**src/rtl/regfile_pkg.sv**
```systemverilog
// ============================================================================
// regfile_pkg : shared constants, types and read-port mux for regfile
// Revision    : 1.0
// ============================================================================
`default_nettype none

package regfile_pkg;

  localparam int DW   = 32;
  localparam int AW   = 5;
  localparam int NREG = 2 ** AW;

  typedef logic [AW-1:0] addr_t;
  typedef logic [DW-1:0] data_t;

  typedef enum logic {
    INIT = 1'b0,
    RUN  = 1'b1
  } state_e;

  // Register 0 reads as zero even when it is the target of a bypassed write.
  function automatic data_t rd_port(
    input addr_t ra,
    input data_t mem_val,
    input addr_t rw,
    input logic  regwr,
    input data_t busw,
    input logic  bypass
  );
    data_t res;
    res = mem_val;
    if (ra == '0) begin
      res = '0;
    end else if (bypass && regwr && (rw == ra)) begin
      res = busw;
    end
    return res;
  endfunction

endpackage

`default_nettype wire

```
**src/rtl/regfile.sv**
```systemverilog
// ============================================================================
// regfile : 2R/1W register file with post-reset clearing sweep.
//           Define REGFILE_BYPASS_EN for same-cycle write-to-read bypass.
// Revision : 1.0
// ============================================================================
`default_nettype none

module regfile
  import regfile_pkg::*;
(
  input  logic          clk,
  input  logic          rst,
  input  logic [AW-1:0] ra,
  input  logic [AW-1:0] rb,
  input  logic [AW-1:0] rw,
  input  logic [DW-1:0] busw,
  input  logic          regwr,
  output logic [DW-1:0] busa,
  output logic [DW-1:0] busb,
  output logic          ready
);

`ifdef REGFILE_BYPASS_EN
  localparam logic C_BYPASS = 1'b1;
`else
  localparam logic C_BYPASS = 1'b0;
`endif

  localparam addr_t C_LAST = addr_t'(NREG - 1);

  state_e state_q, state_d;
  addr_t  ptr_q, ptr_d;
  logic   ready_q, ready_d;

  data_t  mem [NREG];

  logic   we;
  addr_t  waddr;
  data_t  wdata;

  always_comb begin
    state_d = state_q;
    ptr_d   = ptr_q;
    ready_d = ready_q;
    we      = 1'b0;
    waddr   = rw;
    wdata   = busw;
    case (state_q)
      INIT: begin
        we    = 1'b1;
        waddr = ptr_q;
        wdata = '0;
        ptr_d = ptr_q + addr_t'(1);
        if (ptr_q == C_LAST) begin
          state_d = RUN;
          ready_d = 1'b1;
        end
      end
      RUN: begin
        we = regwr && (rw != '0);
      end
      default: begin
        state_d = INIT;
        ptr_d   = '0;
        ready_d = 1'b0;
      end
    endcase
  end

  always_ff @(posedge clk or posedge rst) begin
    if (rst) begin
      state_q <= INIT;
      ptr_q   <= '0;
      ready_q <= 1'b0;
    end else begin
      state_q <= state_d;
      ptr_q   <= ptr_d;
      ready_q <= ready_d;
    end
  end

  // Storage is deliberately not reset; the INIT sweep zeroes it.
  always_ff @(posedge clk) begin
    if (we) begin
      mem[waddr] <= wdata;
    end
  end

  assign busa  = (state_q == RUN) ? rd_port(ra, mem[ra], rw, regwr, busw, C_BYPASS) : '0;
  assign busb  = (state_q == RUN) ? rd_port(rb, mem[rb], rw, regwr, busw, C_BYPASS) : '0;
  assign ready = ready_q;

endmodule

`default_nettype wire

```
**config.mk**
```make
export PLATFORM = ihp-sg13g2
export DESIGN_NAME = regfile
export DESIGN_NICKNAME = d
export VERILOG_FILES = /design/src/rtl/regfile_pkg.sv /design/src/rtl/regfile.sv
export SDC_FILE = /design/constraint.sdc
export NUM_CORES = 1
export LEC_CHECK = 0
export BUFFER_PORTS_ARGS = -buffer_cell sg13g2_buf_4
export CAP_MARGIN = 30
export CORE_ASPECT_RATIO = 1.2
export CORE_MARGIN = 24
export CORE_UTILIZATION = 50
export CTS_BUF_LIST = sg13g2_buf_8
export CTS_CLUSTER_SIZE = 7
export DETAILED_ROUTE_END_ITERATION = 6
export GPL_ROUTABILITY_DRIVEN = 0
export PLACE_DENSITY = 0.71
export SYNTH_ARGS = -nofsm -noshare
export SYNTH_HDL_FRONTEND = slang
export SYNTH_SLANG_ARGS = --single-unit
```
**constraint.sdc**
```tcl
create_clock -name clk -period 1.3 [get_ports clk]
set_clock_uncertainty 0.15 [all_clocks]
set_input_delay 0.13 -clock clk [delete_from_list [all_inputs] [get_ports clk]]
set_output_delay 0.13 -clock clk [all_outputs]
set_load 0.01 [all_outputs]
```
Yosys cells after proc, flatten, opt, wreduce, memory -nomap -nowiden
Memories as Yosys holds them, arrays and structs flattened.
Cells that the tools add are included.
- add/subtract/negate cells: 1
- multiply operators: 0
- div/mod/pow operators: 0
- $lt $le $gt $ge: 0
- equal/unequal tests: 1
- shift operators: 0
- multiplexer cells: 11
- bitwise gates (word level): 1
- reduce and logical (&&, ||, !) cells: 5
- operators with widths (operator ; number):
    $mux 32 ; 5
    $logic_not 5->1 ; 2
    $add 5x1->5 const B ; 1
    $eq 5x5->1 const B ; 1
    $mux 5 ; 1
    $reduce_bool 5->1 ; 1
    $mux 1 ; 4
    $pmux 1 s2 ; 1
    $reduce_and 2->1 ; 1
    $logic_and 1x1->1 ; 1
    $not 1->1 ; 1
- bits in registers: 7
- bits in latches: 0
- memory bits (writable): 1024
- bits in read-only memories: 0
- bits of input ports: 50
- output and inout port bits: 65
- logic and storage cells: 23
- memories: 1
- memory list (name ; depth ; width ; read ports ; clocked after memory_dff ; wr ports ; line ; source):
    mem ; 32 ; 32 ; 2 ; 0 ; 1 ; regfile.sv:35 ; data_t mem [NREG];

Depth between registers and ports, before layout
Gate-level depths: netlist of run 1.
- word-level depth: 5
- gate-level depth with buffers: 10
- gate-level depth less buffers: 4

Worst setup path before layout of run 1
No wires, ideal clock.
- kind: flip-flop to flip-flop
- from: reg state_q
- to: mem mem[3][27] (netlist name)
- library setup time: 0.122 ns
- arrival time: 1.215 ns
- data required time: 1.028 ns
- setup slack: -0.187 ns
- stages on the path, launching flop included: 10
- path buffers: 5
- period minus slack after synthesis: 1.487 ns
- path through: dfrbpq_1 -> buf_16 -> buf_16 -> inv_4 -> or4_1 -> buf_4 -> a221oi_1 -> buf_8 -> buf_16 -> mux2_1
- cells in the longest elaborated chain, start to end: 4
- elaborated cells on any way between the ends: 6
- classes of those cells: 5 x mux; 1 x bitwise
- RTL lines (item ; line ; source):
    start: declaration ; regfile.sv:31 ; state_e state_q, state_d;
    start signal: assignment ; regfile.sv:76 ; state_q <= state_d;
    $not 1->1 (no line) ; n/a ;
    $pmux 1 s2 ; regfile.sv:48 ; case (state_q)
    $mux 1 ; regfile.sv:84 ; if (we) begin
    $mux 1 (not written as such) ; regfile.sv:85 ; mem[waddr] <= wdata;
    end: declaration ; regfile.sv:35 ;
Several ways; a longest one is shown, not always the timed one.

==> results of run 1 <==
==> repair_timing <==
action,4_1_cts,5_1_grt
endpoints found under the setup margin,1088,1088
cloned,0,0
hold endpoints to repair,964,0
resized for setup,329,302
hold buffers,33,0
pin swaps,52,67
setup buffers,115,130
==> layer usage <==
metal / part of all wire (%) / up-vias / routed length (microns)
Metal2: 51 / 21300 / 142000
Metal4: 5.9 / 35 / 16500
Metal1: - / 21500 / -
Metal3: 43 / 1862 / 121000
Metal5: 0.093 / - / 260
==> worst max path at each step <==
stage	start	endpoint	slack (ps)	cells after the start
finish	mem[31][18]$_DFFE_PP_	mem[31][18]$_DFFE_PP_	-740	22
global route	mem[12][5]$_DFFE_PP_	busa[5]	-910	7
CTS	mem[10][5]$_DFFE_PP_	busa[5]	-730	7
detailed placement	ra[0]	busa[21]	-850	11
global placement	ra[3]	busa[21]	-530	8
floorplan	state_q$_DFF_PP0_	mem[3][27]$_DFFE_PP_	-150	9
==> layout make-up <==
| class | count | area share, % |
|---|---|---|
| Multi-Input combinational cell | 2880 | 34.2 |
| Tie cell | 1024 | 5.26 |
| Sequential cell | 1031 | 35.9 |
| Timing Repair Buffer | 1712 | 21.1 |
| Inverter | 9 | 0.0398 |
| Clock buffer | 209 | 3.49 |
| Clock inverter | 6 | 0.0270 |
==> cell usage after synthesis, drive strengths merged <==
| library cell | instances |
|---|---|
| a22oi | 7 |
| nand4 | 66 |
| inv | 9 |
| a21oi | 25 |
| and3 | 23 |
| nor2 | 10 |
| nand3b | 4 |
| nor2b | 48 |
| dfrbpq | 1031 |
| nor3 | 20 |
| nand2 | 333 |
| or2 | 18 |
| buf | 545 |
| o21ai | 2 |
| mux2 | 1290 |
| nand2b | 205 |
| and2 | 64 |
| xnor2 | 5 |
| nor4 | 23 |
| mux4 | 320 |
| and4 | 54 |
| a21o | 55 |
| a221oi | 123 |
| tiehi | 1 |
| or4 | 1 |
| nand3 | 184 |
==> flip-flops by register name, indices dropped and copies added, names as in the netlist <==
signal and flops:
mem 1024, ptr_q 5, ready 1, state_q 1
==> stage by stage <==
step,util [%],power (mW),setup WS (ps),TNS (ps)
6_report,66.7,78.5,-743,-461540
5_1_grt,66.7,80.3,-908,-541590
4_1_cts,65.1,77.8,-727,-387790
3_5_place_dp,60.5,57.1,-846,-336240
3_3_place_gp,60.5,56.9,-530,-313730
2_1_floorplan,-,53.2,-149,-61040
==> critical path, delay by kind of cell, from the launching register on <==
family | cells | cell delay, ps
mux | 1 | 120
flops | 1 | 190
buf+inv | 21 | 1470
==> power by group <==
part | switching [mW] | internal, mW | total [mW]
registers | 1.30 | 46.3 | 47.6
logic | 4.00 | 6.04 | 10.0
clock network | 8.96 | 11.9 | 20.8
==> kinds of logic after synthesis <==
logic type,Yosys count,share of synthesized area (%)
AND/OR/NAND/NOR,1053,9.00
AO/OA/AOI/OAI,212,2.63
buffers and inverters,554,7.59
XOR/XNOR,5,0.0680
other,1,0.00680
multiplexers,1610,33.4
flip-flops,1031,47.3
==> cell usage in the layout (no fill, tap or decap), types with 7 or more instances in the layout <==
master	instances
mux4_1	320
buf_1	589
nor2b_1	42
dfrbpq_2	113
and3_1	22
nand2_1	323
and4_1	53
nor3_2	16
a221oi_1	123
dlygate4sd3_1	33
a21o_1	53
nor4_2	10
buf_16	211
dfrbpq_1	918
a22oi_1	7
inv_1	12
buf_2	262
a21oi_1	23
mux2_1	1289
nand3_1	184
tiehi	1024
buf_8	657
and2_1	62
nand2_2	10
or2_1	18
nand2b_1	200
nand4_1	66
buf_4	169
nor4_1	13
==> metrics.txt, run 1 <==
largest net degree at the start of global routing 17; n_diodes 0; Clock transition at path regs 30 ps; worst path cell trace buf_2 > buf_1 > buf_1 > buf_2 > buf_2 > buf_1 > buf_1 > buf_1 > buf_1 > buf_1 > buf_2 > buf_2 > buf_1 > buf_1 > buf_1 > buf_1 > buf_2 > buf_1 > buf_2 > buf_1 > buf_1 > mux2_1; status complete, but fails checks; Max-cap violations 0; r2r endpoint mem[31][18]$_DFFE_PP_; Hold Path End mem[0][2]$_DFFE_PP_; initial antenna violation count 0; Die Height 554 microns; fill count 9,057; IO Count 115; area occupied by multi-input gates 48,300 sq um; Port Buffer Count 114; violated checks fanout limit, setup timing; Largest stage delay, worst path 190 ps; post-DP HPWL 209 mm; die footprint 260,000 sq um; post-DR vias/cell 6.51; slowest stage cell, crit path dfrbpq_2; hold path cells 7; TritonCTS Sinks 1,031; # rows 133; kind of end point of the critical path flop; Seq/Total Area, Yosys 47.3%; Reg2Reg Depth 22; Nets 6,905; CTS Buf Count 197; DRC viols 0; worst hold slack 110 ps; final WL 280 mm; grt peak-use layer Metal2; R2R setup slack -740 ps; Pre-Repair DR Iteration Count 5; Max clock buf depth 4; core area 212,000 sq um; max-fanout violation count 1; CTS H-tree lvls 5; P_leak 5800 nW; Crit Path Category flop to flop; Final Critical Period 2040 ps; Synth cell types 37; Wirelength per Cell 40.8 microns; Startpoint Class flop; global-route wire length before repair 388 mm; Slew @ Worst Pin 311 ps; GRT Metal3 Usage 21.2%; CP dominant cell by count buf_1; GR Overflow Total 0; Synth area leader dfrbpq_1; placed inst area 128,000 sq um; RSZ-0062 raised after global routing true; Metal4 GRT Util 1.06%; Peak VDD IR 11.7 mV; Hold Startpoint regwr; grt Metal2 use 32.1%; register bit count reported by yosys 1,031; DRT iter0 DRCs 3,134; Root Buffer buf_8; mapped cell area 107,000 sq um; dpl cells 6,407; Finished Cell Area 141,000 sq um; vias 44,800; Die X 470 microns; Area contributors post-synth dfrbpq_1, mux2_1, mux4_1, nand2_1, buf_16; cell count after synthesis 4,466; vias in the first global route 44,700; share of cells above drive strength 1 21.5%; maximum fanout along the worst path 2; Final Max Tran Viols 0; final hold violations 0; area delta synth->final 32.4%; Initial Util 50.4%; gr usage total 13.3%; fmax 489 MHz; Setup-failing EPs final 1,089; ratio of final minimum period to clock period 157%; Reg area 50,700 sq um; Hold Path Class input pin to flop; worst r2r src mem[31][18]$_DFFE_PP_; CTS tree done; later-pin clock latency in the skew report 480 ps; PD cells 556 nW/um^2; syn avg cell area 23.9 sq um; WP data arrival 2260 ps; PnR worst setup slack -743 ps; Yosys top cell area share 47.3%; critical path data required time 1510 ps; Cell Count, Final, Fillers Out 6,871; Max transition margin 87.6%; yosys warns 1; # Taps 0; remaining antenna violation count 0
(Power assumes the default switching activity.)
==> run 2: changes to the inputs <==
--- a/config.mk
+++ b/config.mk
@@ -10,11 +10,10 @@
 export CORE_ASPECT_RATIO = 1.2
 export CORE_MARGIN = 24
 export CORE_UTILIZATION = 50
-export CTS_BUF_LIST = sg13g2_buf_8
 export CTS_CLUSTER_SIZE = 7
 export DETAILED_ROUTE_END_ITERATION = 6
 export GPL_ROUTABILITY_DRIVEN = 0
-export PLACE_DENSITY = 0.71
+export PLACE_DENSITY = 0.68
 export SYNTH_ARGS = -nofsm -noshare
 export SYNTH_HDL_FRONTEND = slang
 export SYNTH_SLANG_ARGS = --single-unit
==> constraint.sdc (replaced) <==
create_clock -name clk -period 2.4 [get_ports clk]
set_clock_uncertainty 0.15 [all_clocks]
set_input_delay 0.24 -clock clk [delete_from_list [all_inputs] [get_ports clk]]
set_output_delay 0.24 -clock clk [all_outputs]
set_load 0.01 [all_outputs]
==> run 2 against run 1 <==
The run ends with fanout limit unresolved. Combinational power shrank 57%. Clock power shrank 11%. Sequential power shrank 46%. Die area is the same. Largest power group unchanged.
==> metrics.txt, run 2 (same netlist as run 1, synthesis figures left out) <==
critical path data required time 2010 ps; setup tns final 0 ps; final WL 266 mm; Wirelength per Cell 43.5 microns; Slew @ Worst Pin 492 ps; Die Height 554 microns; Clock transition at path regs 20 ps; n_diodes 0; post-DR vias/cell 6.76; Final Critical Period 2250 ps; post-DP HPWL 199 mm; # Taps 0; Root Buffer buf_16; Initial Util 50.4%; Max transition margin 80.4%; Finished Cell Area 125,000 sq um; share of cells above drive strength 1 11.0%; ratio of final minimum period to clock period 93.7%; Pre-Repair DR Iteration Count 5; global-route wire length before repair 375 mm; Largest stage delay, worst path 340 ps; TritonCTS Sinks 1,031; max reg flops 1,024; clock network power share 38.1%; final hold violations 0; WL Metal2 132 mm; remaining antenna violation count 0; Crit Path Category input pin to output pin; Die X 470 microns; CTS tree done; Biggest register mem; die footprint 260,000 sq um; DRC viols 0; # rows 133; PD cells 388 nW/um^2; initial antenna violation count 3; Hold Path Class input pin to flop; Metal3 WL post-DR 119 mm; fill count 10,300; DRT iter0 DRCs 2,618; maximum fanout along the worst path 8; core area 212,000 sq um; largest net degree at the start of global routing 17; RSZ-0062 raised after global routing false; slowest stage cell, crit path a221oi_1; switching share of power 17.4%; vias 41,300; Max clock buf depth 4; biggest regs mem x1024, ptr_q x5; CTS H-tree lvls 5; CTS Buf Count 197; Max-cap violations 0; area delta synth->final 17.5%; status complete, but fails checks; fmax 445 MHz; worst path cell trace buf_4 > nor2_1 > and2_1 > buf_1 > a221oi_1 > a221oi_1 > buf_4; worst hold slack 93.1 ps; max-fanout violation count 1; Startpoint Class input pin; DR WL Metal4 13.7 mm; kind of end point of the critical path output pin; Port Buffer Count 114; IO Count 115; Comb pwr share 8.8%; Internal Power 40.2 mW; later-pin clock latency in the skew report 430 ps; Nets 6,153; commonest non-fill, non-tap cell in the layout mux2_1; violated checks fanout limit; Final Max Tran Viols 0; commonest cells after routing, fill and taps aside mux2_1, dfrbpq_1, tiehi; postcts setup bufs 0; dpl cells 5,876; Pwr Total 48.7 mW; vias in the first global route 42,100; Cell Count, Final, Fillers Out 6,114; Setup-failing EPs final 0; gr usage total 12.9%; WP data arrival 1860 ps; Net Switching 8.46 mW; placed inst area 115,000 sq um; share of power burned in registers 53.0%; GR Overflow Total 0; P_leak 6320 nW; Peak VDD IR 11.1 mV
run 2: path summary, 6_finish.rpt:
path / start / end / slack [ps] / cells after the start
min reg2reg: mem[0][18]$_DFFE_PP_ / mem[0][18]$_DFFE_PP_ / 140 / 1
min in group asynchronous: rst / ready$_DFFE_PP0P_ / 390 / 3
max reg2reg: state_q$_DFF_PP0_ / mem[30][18]$_DFFE_PP_ / 310 / 7
max: rb[2] / busb[0] / 150 / 7
min: busw[3] / mem[12][3]$_DFFE_PP_ / 90 / 3
max in group asynchronous: rst / ptr_q[3]$_DFFE_PP0N_ / 1690 / 3
run 2: repair_timing:
item	4_1_cts	5_1_grt
endpoints found under the hold margin	92	0
resized for setup	0	4
hold buffers	28	0
endpoints found under the setup margin	0	7
run 2: through the flow:
stage / util (%) / setup WS, ps
after floorplan: - / 834
after global placement: 54.4 / 133
after detailed placement: 54.4 / 138
after CTS: 59.2 / 10.6
after global routing: 59.2 / 7.88
final: 59.2 / 152
run 2: routing by layer:
metal | track usage, % | vias up | part of all wire, %
Metal1 | - | 19900 | -
Metal2 | 31.1 | 19900 | 50
Metal3 | 21.0 | 1511 | 45
Metal4 | 0.732 | 27 | 5.2
Metal5 | 0 | - | 0.094
run 2: critical path: cells and delay by family:
kind                   cells  cell delay [ps]
and+or+nand+nor            2              520
buffers and inverters      3              600
AOI/OAI and AO/OA          2              490
run 2: layout make-up:
class,count,area (sq um),area share [%]
clock buffer,210,9530,7.60
timing repair buffer,960,9740,7.77
tie,1024,7430,5.93
inverter,9,56.2,0.0449
multi-input combinational,2880,48100,38.4
sequential,1031,50500,40.3
run 2: power groups by stage:
stage	clock [mW]	combinational (mW)	sequential, mW
finish	18.6	4.28	25.8
global route	19.2	4.58	25.9
CTS	18.6	4.23	25.8
detailed placement	0	4.17	26.0
global placement	0	4.14	25.9
floorplan	0	3.14	25.7
==> run 3: changes to the inputs <==
--- a/config.mk
+++ b/config.mk
@@ -5,6 +5,7 @@
 export SDC_FILE = /design/constraint.sdc
 export NUM_CORES = 1
 export LEC_CHECK = 0
+export ABC_AREA = 1
 export BUFFER_PORTS_ARGS = -buffer_cell sg13g2_buf_4
 export CAP_MARGIN = 30
 export CORE_ASPECT_RATIO = 1.2
==> constraint.sdc (replaced) <==
create_clock -name clk -period 2.6 [get_ports clk]
set_clock_uncertainty 0.15 [all_clocks]
set_input_delay 0.26 -clock clk [delete_from_list [all_inputs] [get_ports clk]]
set_output_delay 0.26 -clock clk [all_outputs]
set_load 0.01 [all_outputs]
==> run 3 against run 2 <==
The flow still finishes with violations (fanout limit). Synthesized cell count grew 97%. Routed wire length increased by 22%. Critical path type unchanged. Final area increased by 7.6%. Worst setup slack got worse by 18 ps. Sequential cell count is the same. Die area increased by 9.0%. Hold slack better by 2.5 ps.
==> metrics.txt, run 3 <==
Root Buffer buf_16; Hold Path Class input pin to flop; share of power burned in registers 52.1%; final hold violations 0; largest net degree at the start of global routing 17; PnR worst setup slack 134 ps; max reg flops 1,024; Startpoint Class input pin; Cell Count, Final, Fillers Out 10,600; vias 64,700; register bit count reported by yosys 1,031; Max clock buf depth 4; status complete, but fails checks; biggest regs mem x1024, ptr_q x5; Pre-Repair DR Iteration Count 5; die footprint 284,000 sq um; dpl cells 10,400; GR Overflow Total 0; initial antenna violation count 8; CTS tree done; Synth area leader dfrbpq_1; commonest non-fill, non-tap cell in the layout nand2_1; ratio of final minimum period to clock period 94.8%; Final Critical Period 2470 ps; Biggest register mem; IO Count 115; Max-cap violations 0; WP data arrival 2060 ps; Reg2Reg Depth 9; worst hold slack 95.7 ps; Seq/Total Area, Yosys 43.0%; R2R setup slack 280 ps; dominant synthesized flop cell dfrbpq_1; commonest cells after routing, fill and taps aside nand2_1, o21ai_1, nand3_1; Die Height 579 microns; yosys warns 1; global-route wire length before repair 469 mm; core area 232,000 sq um; cell count after synthesis 8,780; remaining antenna violation count 0; P_leak 6750 nW; Crit Path Category input pin to output pin; DRC viols 0; Area contributors post-synth dfrbpq_1, nand2_1, o21ai_1, nand3_1, buf_8; max-fanout violation count 2; syn avg cell area 13.4 sq um; clock network power share 38.1%; Final Max Tran Viols 0; share of cells above drive strength 1 6.47%; Yosys top cell area share 43.0%; maximum fanout along the worst path 8; Clock transition at path regs 30 ps; switching share of power 19.8%; most frequent cell after synthesis nand2_1; PD cells 337 nW/um^2; kind of end point of the critical path output pin; fmax 406 MHz; post-DP HPWL 256 mm; fill count 13,100; Pwr Total 45.4 mW; area delta synth->final 14.9%; Slew @ Worst Pin 518 ps; Wirelength per Cell 30.4 microns; worst slack, placed -34.9 ps; vias in the first global route 60,600; worst r2r src state_q$_DFF_PP0_; CTS Buf Count 197; Synth cell types 27; # rows 139; CTS H-tree lvls 5; mapped cell area 117,000 sq um; Internal Power 36.4 mW; Initial Util 50.5%; Nets 10,600; RSZ-0062 raised after global routing false; Die X 490 microns; hold path cells 3; # Taps 0; Peak VDD IR 44.5 mV; Post-synth top cells nand2_1, o21ai_1, nand3_1; DRT iter0 DRCs 5,592; Comb pwr share 9.8%; gr usage total 14.3%; critical path data required time 2190 ps; Setup-failing EPs final 0; post-DR vias/cell 6.10; Max transition margin 79.4%; Hold Path End mem[2][7]$_DFFE_PP_; Hold Startpoint busw[7]; later-pin clock latency in the skew report 420 ps; r2r endpoint mem[31][12]$_DFFE_PP_; violated checks fanout limit; final WL 323 mm; Net Switching 8.97 mW; TritonCTS Sinks 1,031; Port Buffer Count 114
==> run 3: cell count changes in the layout (fill, tap and decap cells not counted), moves of 345 or more <==
cell     previous run  this run
nand2_1           332      2825
mux2_1           1290         0
o21ai_1             2      1223
nand3_1           184      1142
inv_1               7       788
buf_1             490       973
a21oi_1            25       397
nor2_1              9       354
==> run 3: worst max path at each step <==
stage,start,to,slack (ps)
6_report,rb[2],busb[23],130
5_1_grt,rb[2],busb[4],10
4_1_cts,rb[2],busb[19],50
3_5_place_dp,rb[0],busb[5],-30
3_3_place_gp,rb[0],busb[5],5
2_1_floorplan,rb[0],busb[17],1090
==> run 3: through the flow <==
stage	cell area (sq um)	setup TNS, ps	util (%)
floorplan	125000	0	-
global placement	125000	0	53.8
detailed placement	125000	-34.9	53.8
CTS	135000	0	58.0
global route	135000	0	58.1
finish	135000	0	58.1
==> run 3: cell families (layout without fill, tap and decap cells) <==
family,count (synthesis),in the layout,synth area share [%]
flip-flops,1031,1031,43.0
AND/OR/NAND/NOR,4518,4518,30.1
other,1,1031,0.00618
buffers and inverters,1600,2405,14.2
AO/OA/AOI/OAI,1625,1625,12.6
XOR/XNOR,5,5,0.0618
==> run 3: per-layer routing <==
metal | vias up | routed length (microns) | GRT usage, % | share of wire, %
Metal5 | - | 831 | 0 | 0.26
Metal4 | 83 | 31200 | 1.64 | 9.7
Metal3 | 3503 | 143000 | 23.0 | 44
Metal2 | 29700 | 148000 | 34.0 | 46
Metal1 | 31400 | - | - | -
==> run 3: timing repair <==
item,in CTS,in global routing
pin swaps,0,0
hold buffers,16,0
setup buffers,0,0
endpoints found under the setup margin,1,10
resized for setup,1,9
endpoints found under the hold margin,56,0
==> run 3: final cells by class <==
class | instances | area (sq um) | area share (%)
multi-input cells | 6148 | 50200 | 37.2
inverters | 799 | 4390 | 3.26
flip-flops and latches | 1031 | 50500 | 37.4
repair buffers | 1396 | 12800 | 9.49
clock buffers | 210 | 9530 | 7.06
tie cells | 1024 | 7430 | 5.51
diodes | 7 | 38.1 | 0.0282
==> run 3: critical path, stage by stage <==
cell and delay [ps]:
buf_4 100, inv_2 100, buf_1 220, buf_1 240, buf_2 210, buf_1 200
nand3_1 110, nand3_1 50, nand3_1 130, nand2_1 70, nand2_1 50, nor2b_1 140
buf_4 150
==> run 3: power groups by stage <==
| stage | Sequential [mW] | Combinational [mW] | Clock (mW) |
|---|---|---|---|
| after global placement | 23.8 | 4.21 | 0 |
| final | 23.6 | 4.45 | 17.3 |
| after floorplan | 23.6 | 3.01 | 0 |
| after CTS | 23.6 | 4.36 | 17.2 |
| after global routing | 23.7 | 4.96 | 17.9 |
| after detailed placement | 23.8 | 4.30 | 0 |
